===== src/rtl/dcache_types.sv =====
// dcache_types: shared types and constants for the L1 data-cache controller.
//   dcache_state_t : controller FSM states
//   DIN_*          : datain_sel encodings (data-array write source)
//   PADDR_*        : pmem_addr_sel encodings (physical address source)
package dcache_types;

  typedef enum logic [1:0] {
    IDLE       = 2'd0,
    WRITE_BACK = 2'd1,
    ALLOCATE   = 2'd2
  } dcache_state_t;

  localparam logic DIN_MESH  = 1'b0;  // merged store line from the mesh
  localparam logic DIN_PMEM  = 1'b1;  // line returned by physical memory

  localparam logic PADDR_CPU = 1'b0;  // CPU address (line fill)
  localparam logic PADDR_WB  = 1'b1;  // {victim tag, index, 4'b0} (write-back)

endpackage


===== src/rtl/dcache_sat_counter.sv =====
// dcache_sat_counter: saturating up-counter used for cache performance stats.
// Ports:
//   clk   in   system clock
//   rst   in   synchronous active-high reset, clears count
//   inc   in   increment request for this cycle
//   count out  CNT_WIDTH-bit count, sticks at all-ones
module dcache_sat_counter #(
  parameter int CNT_WIDTH = 16
) (
  input  logic                 clk,
  input  logic                 rst,
  input  logic                 inc,
  output logic [CNT_WIDTH-1:0] count
);

  always_ff @(posedge clk) begin
    if (rst) begin
      count <= '0;
    end else if (inc && (count != '1)) begin
      count <= count + 1'b1;
    end
  end

endmodule


===== src/rtl/dcache_control.sv =====
// dcache_control: control FSM for a 2-way set-associative, write-back,
// write-allocate L1 data cache with 16-byte lines. Decides hit/miss, picks
// the victim way and orders write-back and line fill; the datapath does all
// data movement.
//
// Ports:
//   clk, rst                 clock, synchronous active-high reset
//   mem_read, mem_write      CPU request levels (held until mem_resp)
//   mem_byte_enable[1:0]     store lane mask, 2'b00 = null store
//   hit0/1, valid0/1, dirty0/1, lru_out   per-way status of the indexed set
//   pmem_resp                physical memory finished the line transfer
//   mem_resp                 one-cycle CPU completion pulse
//   pmem_read, pmem_write    line fill / write-back request levels
//   pmem_addr_sel            0 = CPU address, 1 = victim write-back address
//   way_sel, load_data, datain_sel, load_tag, load_dirty, dirty_in,
//   load_lru, lru_in         array control for the datapath
//   hit_count, miss_count, wb_count   performance counters
//
// Optional feature: define DCACHE_PERF_CNT_EN to build the saturating
// performance counters; otherwise the counter outputs are tied to 0.
//
// state      | meaning
// -----------+---------------------------------------------------------
// IDLE       | serve hits with zero wait; on a miss latch victim way
// WRITE_BACK | write dirty victim line to pmem until pmem_resp
// ALLOCATE   | fill the victim way from pmem; load tag/data on pmem_resp
module dcache_control #(
  parameter int CNT_WIDTH = 16
) (
  input  logic                 clk,
  input  logic                 rst,
  input  logic                 mem_read,
  input  logic                 mem_write,
  input  logic [1:0]           mem_byte_enable,
  input  logic                 hit0,
  input  logic                 hit1,
  input  logic                 valid0,
  input  logic                 valid1,
  input  logic                 dirty0,
  input  logic                 dirty1,
  input  logic                 lru_out,
  input  logic                 pmem_resp,
  output logic                 mem_resp,
  output logic                 pmem_read,
  output logic                 pmem_write,
  output logic                 pmem_addr_sel,
  output logic                 way_sel,
  output logic                 load_data,
  output logic                 datain_sel,
  output logic                 load_tag,
  output logic                 load_dirty,
  output logic                 dirty_in,
  output logic                 load_lru,
  output logic                 lru_in,
  output logic [CNT_WIDTH-1:0] hit_count,
  output logic [CNT_WIDTH-1:0] miss_count,
  output logic [CNT_WIDTH-1:0] wb_count
);

  import dcache_types::*;

  dcache_state_t state_q, state_d;
  logic          victim_q, victim_d;

  logic req;
  logic hit;
  logic hit_way;
  logic null_store;
  logic victim_needs_wb;

  // A simultaneous read+write is a store; on a double hit way 0 wins.
  assign req             = mem_read | mem_write;
  assign hit             = hit0 | hit1;
  assign hit_way         = ~hit0;
  assign null_store      = mem_write && (mem_byte_enable == 2'b00);
  assign victim_needs_wb = lru_out ? (valid1 & dirty1) : (valid0 & dirty0);

  always_ff @(posedge clk) begin
    if (rst) begin
      state_q  <= IDLE;
      victim_q <= 1'b0;
    end else begin
      state_q  <= state_d;
      victim_q <= victim_d;
    end
  end

  always_comb begin
    state_d  = state_q;
    victim_d = victim_q;
    case (state_q)
      IDLE: begin
        if (req && !hit) begin
          victim_d = lru_out;
          state_d  = victim_needs_wb ? WRITE_BACK : ALLOCATE;
        end
      end
      WRITE_BACK: begin
        if (pmem_resp) state_d = ALLOCATE;
      end
      ALLOCATE: begin
        if (pmem_resp) state_d = IDLE;
      end
      default: state_d = IDLE;
    endcase
  end

  always_comb begin
    mem_resp      = 1'b0;
    pmem_read     = 1'b0;
    pmem_write    = 1'b0;
    pmem_addr_sel = PADDR_CPU;
    way_sel       = 1'b0;
    load_data     = 1'b0;
    datain_sel    = DIN_MESH;
    load_tag      = 1'b0;
    load_dirty    = 1'b0;
    dirty_in      = 1'b0;
    load_lru      = 1'b0;
    lru_in        = 1'b0;
    case (state_q)
      IDLE: begin
        if (req && hit) begin
          mem_resp = 1'b1;
          // A null store completes without touching any array or the LRU.
          if (!null_store) begin
            way_sel  = hit_way;
            load_lru = 1'b1;
            lru_in   = ~hit_way;
            if (mem_write) begin
              load_data  = 1'b1;
              datain_sel = DIN_MESH;
              load_dirty = 1'b1;
              dirty_in   = 1'b1;
            end
          end
        end
      end
      WRITE_BACK: begin
        pmem_write    = 1'b1;
        pmem_addr_sel = PADDR_WB;
        way_sel       = victim_q;
      end
      ALLOCATE: begin
        pmem_read     = 1'b1;
        pmem_addr_sel = PADDR_CPU;
        way_sel       = victim_q;
        if (pmem_resp) begin
          load_data  = 1'b1;
          datain_sel = DIN_PMEM;
          load_tag   = 1'b1;
          load_dirty = 1'b1;
          dirty_in   = 1'b0;
        end
      end
      default: ;
    endcase
  end

`ifdef DCACHE_PERF_CNT_EN
  logic hit_inc;
  logic miss_inc;
  logic wb_inc;

  assign hit_inc  = (state_q == IDLE) && req && hit;
  assign miss_inc = (state_q == IDLE) && req && !hit;
  assign wb_inc   = (state_q == WRITE_BACK) && pmem_resp;

  dcache_sat_counter #(.CNT_WIDTH(CNT_WIDTH)) u_hit_cnt (
    .clk   (clk),
    .rst   (rst),
    .inc   (hit_inc),
    .count (hit_count)
  );

  dcache_sat_counter #(.CNT_WIDTH(CNT_WIDTH)) u_miss_cnt (
    .clk   (clk),
    .rst   (rst),
    .inc   (miss_inc),
    .count (miss_count)
  );

  dcache_sat_counter #(.CNT_WIDTH(CNT_WIDTH)) u_wb_cnt (
    .clk   (clk),
    .rst   (rst),
    .inc   (wb_inc),
    .count (wb_count)
  );
`else
  assign hit_count  = '0;
  assign miss_count = '0;
  assign wb_count   = '0;
`endif

endmodule


===== config.mk =====
export PLATFORM = ihp-sg13g2
export DESIGN_NAME = dcache_control
export DESIGN_NICKNAME = d
export VERILOG_FILES = /design/src/rtl/dcache_types.sv /design/src/rtl/dcache_sat_counter.sv /design/src/rtl/dcache_control.sv
export SDC_FILE = /design/constraint.sdc
export NUM_CORES = 1
export LEC_CHECK = 0
export BUFFER_PORTS_ARGS = -buffer_cell sg13g2_buf_2
export CORE_AREA = 20 20 83 86
export DETAILED_ROUTE_END_ITERATION = 10
export DIE_AREA = 0 0 103 106
export RECOVER_POWER = 100
export SYNTH_ARGS = -nofsm -noshare
export SYNTH_HDL_FRONTEND = slang
export SYNTH_SLANG_ARGS = --single-unit

===== constraint.sdc =====
create_clock -name clk -period 0.8 [get_ports clk]
set_input_delay 0.16 -clock clk [delete_from_list [all_inputs] [get_ports clk]]
set_output_delay 0.16 -clock clk [all_outputs]
set_load 0.02 [all_outputs]

==> impl_metrics.toml, run 1 <==
[power]
combPwrFrac = 0.477
power.switching_uw = 240
power_per_cell_area_nw_per_um2 = 452
seqPwrFrac = 0.328
swShare = 0.367
p_clk_frac = 0.194
p_leak_uw = 0.153
vdd_drop_max_mv = 3.64
p_int_uw = 413

[cts]
cts-root-buf = "buf_2"
clk_pin_slew_ns = 0.03
cts_tree = "built"
clkSinkCount = 3
htree_num_levels = 1
clock_path_buffers = 2
clk_latency_ns = 0.14
numCtsBuffers = 3

[drt]
drt_iter0_drc = 24
dr.max_layer_used = "Metal4"
drc_errors = 0
drt_first_pass_iters = 4
vias_per_cell = 3.68
antenna_left = 0
dr_wl_metal3_mm = 1.32
routedWlPerCell_um = 23.8
wl_metal2_mm = 1.86
vias = 493
dr_wl_metal4_um = 5
routed_wirelength_mm = 3.18

[global_routing]
grt.total_usage = 0.0382
grt_max_degree = 6
gr-total-overflow = 0
grt_pass1_wl_mm = 4.25
grt_pass1_vias = 550
antenna_found_initial = 0

[timing]
drv_slew = 0
rsz0062_at_grt = "true"
fmaxAchievable_mhz = 933
setup_slack_ns = -0.272
post-route-period-util = 1.34
fanout_violations = 0
tightest_slew_ns = 0.131
slew_headroom = 0.948
setup_viol = 15
timing.hold.ws_ns = 0.160
period_minus_slack_ns = 1.07
fin_skew_ns = 0.00346
hold_violations = 0

[setup_path]
reg2reg_depth = 7
r2r-start = "state_q[0]$_SDFFE_PP0P_"
critPathRequiredTime_ns = 0.64
endpoint_kind = "primary output"
rrSetupSlack_ns = -0.13
critPathLaunch = "state_q[0]$_SDFFE_PP0P_"
crit_end = "way_sel"
path_class = "flip-flop to primary output"
r2r-end = "state_q[1]$_SDFFE_PP0P_"
worstPathArrival_ns = 0.91
setup.worst_path.start_class = "flip-flop"
crit_path_max_fanout = 4

[place]
dp_hpwl_mm = 2.62
io_buffers = 25
place.gp.congestion = 0.568

[synth]
ys_warn_count = 1
ys.flop_type = "dfrbpq_1"
ys_ff_latch = 3
seq_area_frac_synth = 0.173
syn_inst = 88
synth.most_common_cell = "buf_1"
synth.distinct_cells = 22
synth_top_area_cell = "buf_1"
synth_commonest_cells = "51 x buf_1, 5 x inv_1, 3 x a21oi_1, 3 x and2_1, 3 x dfrbpq_1"
synth_area_leaders = "buf_1 44%, dfrbpq_1 17%, nor4_2 5.1%"
synth_top_area_frac = 0.437
synthesis.area_um2 = 847
syn_avg_cell_area_um2 = 9.63

[floorplanning]
pin_count = 74
taps = 0
die_area_um2 = 10900
start_util = 0.225
fp-row-count = 16
die_w_um = 103
die_y_um = 106
core-area_um2 = 3770

[cells_and_area]
final_util = 0.383
syn_to_final_growth_pct = 70.4
fillers = 268
nets = 149
drive_gt1_frac = 0.381
regArea_um2 = 151
multi_input_area_um2 = 310
antennaDiodeCount = 0

[run]
cap_violations = 0

[min_path]
hold_path.class = "input port to flip-flop"

[outcome]
violations = "setup timing"
status = "finished with violations"
-- stage by stage --
stage | power (uW) | area [um2] | setup TNS, ns | std cells | worst slack, ns
after floorplan | 422 | 1210 | -1.48 | 137 | -0.363
after global placement | 445 | 1150 | -1.13 | 122 | -0.143
after detailed placement | 449 | 1150 | -1.54 | 122 | -0.210
after CTS | 609 | 1330 | -1.91 | 129 | -0.269
after global routing | 692 | 1440 | -3.21 | 134 | -0.329
final | 653 | 1440 | -2.51 | 134 | -0.272
-- state kept, by name, indices dropped and copies added (netlist names) --
signal and count:
victim_q 1, state_q 2
-- how the worst min path moves through the flow --
stage | start | end | slack [ns] | cells past startpoint
2_1_floorplan | rst | victim_q$_SDFFE_PP0P_ | 0.21 | 1
3_3_place_gp | rst | victim_q$_SDFFE_PP0P_ | 0.30 | 2
3_5_place_dp | victim_q$_SDFFE_PP0P_ | victim_q$_SDFFE_PP0P_ | 0.30 | 2
4_1_cts | rst | victim_q$_SDFFE_PP0P_ | 0.16 | 2
5_1_grt | rst | victim_q$_SDFFE_PP0P_ | 0.16 | 2
6_report | rst | victim_q$_SDFFE_PP0P_ | 0.16 | 2
-- power groups by stage --
stage / clock network (uW) / logic, uW / registers [uW]
4_1_cts: 127 / 268 / 215
6_report: 127 / 312 / 214
2_1_floorplan: 0 / 206 / 216
5_1_grt: 137 / 340 / 215
3_3_place_gp: 0 / 230 / 216
3_5_place_dp: 0 / 233 / 216
-- routing by layer --
metal | global-route usage | vias up
Metal5 | 0 | -
Metal4 | 0 | 0
Metal3 | 0.0566 | 2
Metal2 | 0.103 | 225
Metal1 | - | 266
-- what timing repair did --
| action | 4_1_cts | 5_1_grt |
|---|---|---|
| pin swaps | 7 | 7 |
| hold endpoints to repair | 0 | 0 |
| hold buffers | 0 | 0 |
| setup endpoints to repair | 15 | 15 |
| setup buffers | 3 | 6 |
| gates resized for setup | 14 | 10 |
-- worst max-delay path, stage by stage, from the launching register on --
cell      delay [ns]
dfrbpq_2        0.19
buf_1           0.08
buf_8           0.08
nor2b_2         0.09
o21ai_1         0.09
inv_1           0.05
a21o_1          0.12
buf_8           0.08
-- layout make-up --
class | count | area share
inverters | 5 | 0.0188
multi-input cells | 27 | 0.215
clock inverters | 1 | 0.00377
repair buffers | 44 | 0.383
clock buffers | 3 | 0.0188
flip-flops and latches | 3 | 0.104
tie cells | 51 | 0.256
-- cell families after synthesis --
family,share of synthesized area
buf+inv,0.469
simple gates,0.244
compound gates,0.0963
flops,0.173
other cells,0.0171
-- layout by cell type (no fill, tap or decap) --
cell      Yosys  layout
tielo         1      48
buf_2         0      24
buf_8         0      12
buf_1        51      11
inv_1         5       6
nor2b_2       1       3
and2_2        0       3
tiehi         1       3
nor2_2        2       2
nor4_2        2       2
a21o_1        2       2
o21ai_1       2       2
nand3_1       2       2
a21oi_1       3       2
dfrbpq_2      0       2
nor3_1        1       1
nand3b_1      1       1
or2_2         1       1
a22oi_1       1       1
nor2_1        1       1
or2_1         1       1
nand2_2       0       1
nand2b_1      1       1
a21oi_2       0       1
dfrbpq_1      3       1
(Power assumes the default switching activity.)
==> run 2, diff against run 1 <==
CELL_PAD_IN_SITES_DETAIL_PLACEMENT = 1   (was unset)
CELL_PAD_IN_SITES_GLOBAL_PLACEMENT = 2   (was unset)
CORE_AREA = unset   (was 20 20 83 86)
CORE_MARGIN = 20   (was unset)
CORE_UTILIZATION = 12   (was unset)
DIE_AREA = unset   (was 0 0 103 106)
PLACE_DENSITY_LB_ADDON = 0.1   (was unset)
==> impl_metrics.toml, run 2 (synthesis gave the netlist of run 1 again) <==
[timing]
timing.hold.ws_ns = 0.140
period_minus_slack_ns = 1.08
fin_skew_ns = 0.00185
tightest_slew_ns = 0.192
hold_violations = 0
fmaxAchievable_mhz = 927
fanout_violations = 0
rsz0062_at_grt = "true"
post-route-period-util = 1.35
fin_tns_setup_ns = -2.47
slew_headroom = 0.924
setup_slack_ns = -0.279
drv_slew = 0
setup_viol = 14

[place]
place.gp.congestion = 0.560
io_buffers = 25
dpl_cell_area_um2 = 1150
dp_hpwl_mm = 2.93

[setup_path]
crit_family = "buffers and inverters"
cp_num_buf_inv = 3
path_depth = 6
worstPathArrival_ns = 0.92
reg2reg_depth = 5
path_class = "flip-flop to primary output"
worstPathCellList = "buf_1, nor2b_1, o21ai_1, inv_1, a21o_1, buf_8"
crit_path_max_fanout = 3
setup.worst_path.start_class = "flip-flop"
endpoint_kind = "primary output"
cp_slowest_stage_delay_ns = 0.19
critPathSlowestCell = "dfrbpq_2"
critPathRequiredTime_ns = 0.64

[global_routing]
antenna_found_initial = 0
grt_pass1_wl_mm = 4.49
grt.total_usage = 0.0285
grt_max_degree = 6
grt_pass1_vias = 534
gr-total-overflow = 0

[cells_and_area]
fin_area_um2 = 1310
regArea_um2 = 151
multi_input_area_um2 = 296
largestRegisters = "state_q: 2 flops, victim_q: 1 flops"
drive_gt1_frac = 0.328
syn_to_final_growth_pct = 54.2
mostFrequentLayoutCell = "tielo"
fillers = 546
final_util = 0.197
largest_reg_flops = 2
nets = 143
antennaDiodeCount = 0
final_cell_mix = "48 x tielo, 22 x buf_2, 10 x buf_1, 6 x inv_1, 6 x buf_8"
regMostFlops = "state_q"

[cts]
postCtsHoldBufs = 0
clock_path_buffers = 2
clk_pin_slew_ns = 0.03
clk_latency_ns = 0.15
clkSinkCount = 3
cts-root-buf = "buf_4"
cts_tree = "built"
htree_num_levels = 1
numCtsBuffers = 3

[floorplanning]
die_area_um2 = 15400
taps = 0
die_y_um = 124
core-area_um2 = 6630
die_w_um = 124
fp-row-count = 21
pin_count = 74
start_util = 0.128

[run]
cap_violations = 0

[power]
power_per_cell_area_nw_per_um2 = 533
finalPower_uw = 696
vdd_drop_max_mv = 2.54
p_leak_uw = 0.325

[drt]
antenna_left = 0
drt_iter0_drc = 15
vias_per_cell = 3.55
vias = 455
routed_wirelength_mm = 3.17
drc_errors = 0
routedWlPerCell_um = 24.8
drt_first_pass_iters = 2

[min_path]
whs_path_depth = 2
hold_path.class = "input port to flip-flop"

[outcome]
violations = "setup timing"
status = "finished with violations"
## run 2: area by class of cell
cell class | instances | share of cell area
Inverter | 5 | 0.0208
Clock inverter | 1 | 0.00417
Multi-Input combinational cell | 27 | 0.226
Sequential cell | 3 | 0.115
Tie cell | 51 | 0.283
Timing Repair Buffer | 38 | 0.317
Clock buffer | 3 | 0.0333
## run 2: worst paths after layout
kind                      startpoint                 endpoint  slack, ns
max          state_q[0]$_SDFFE_PP0P_                  way_sel      -0.28
min                              rst    victim_q$_SDFFE_PP0P_       0.14
max reg2reg  state_q[0]$_SDFFE_PP0P_  state_q[1]$_SDFFE_PP0P_      -0.07
min reg2reg    victim_q$_SDFFE_PP0P_    victim_q$_SDFFE_PP0P_       0.31
## run 2: power breakdown
group | switching, uW | internal, uW | total, uW
logic | 180 | 109 | 289
clock network | 51.4 | 140 | 191
registers | 3.61 | 212 | 216
## run 2: through the flow
| stage | setup WS (ns) | cells |
|---|---|---|
| global placement | -0.168 | 123 |
| CTS | -0.271 | 128 |
| finish | -0.279 | 128 |
| floorplan | -0.363 | 137 |
| global route | -0.336 | 128 |
| detailed placement | -0.189 | 123 |
## run 2: routing by layer
metal,part of all wire,up-vias,wire length (um),global-route usage
Metal1,-,255,-,-
Metal2,0.54,200,1700,0.0696
Metal3,0.46,0,1470,0.0471
Metal4,0,0,0,0
Metal5,0,-,0,0
## run 2: timing repair
| action | 4_1_cts | 5_1_grt |
|---|---|---|
| setup buffers | 1 | 1 |
| resized for setup | 7 | 5 |
| endpoints found under the setup margin | 15 | 15 |
| pin swaps | 4 | 4 |
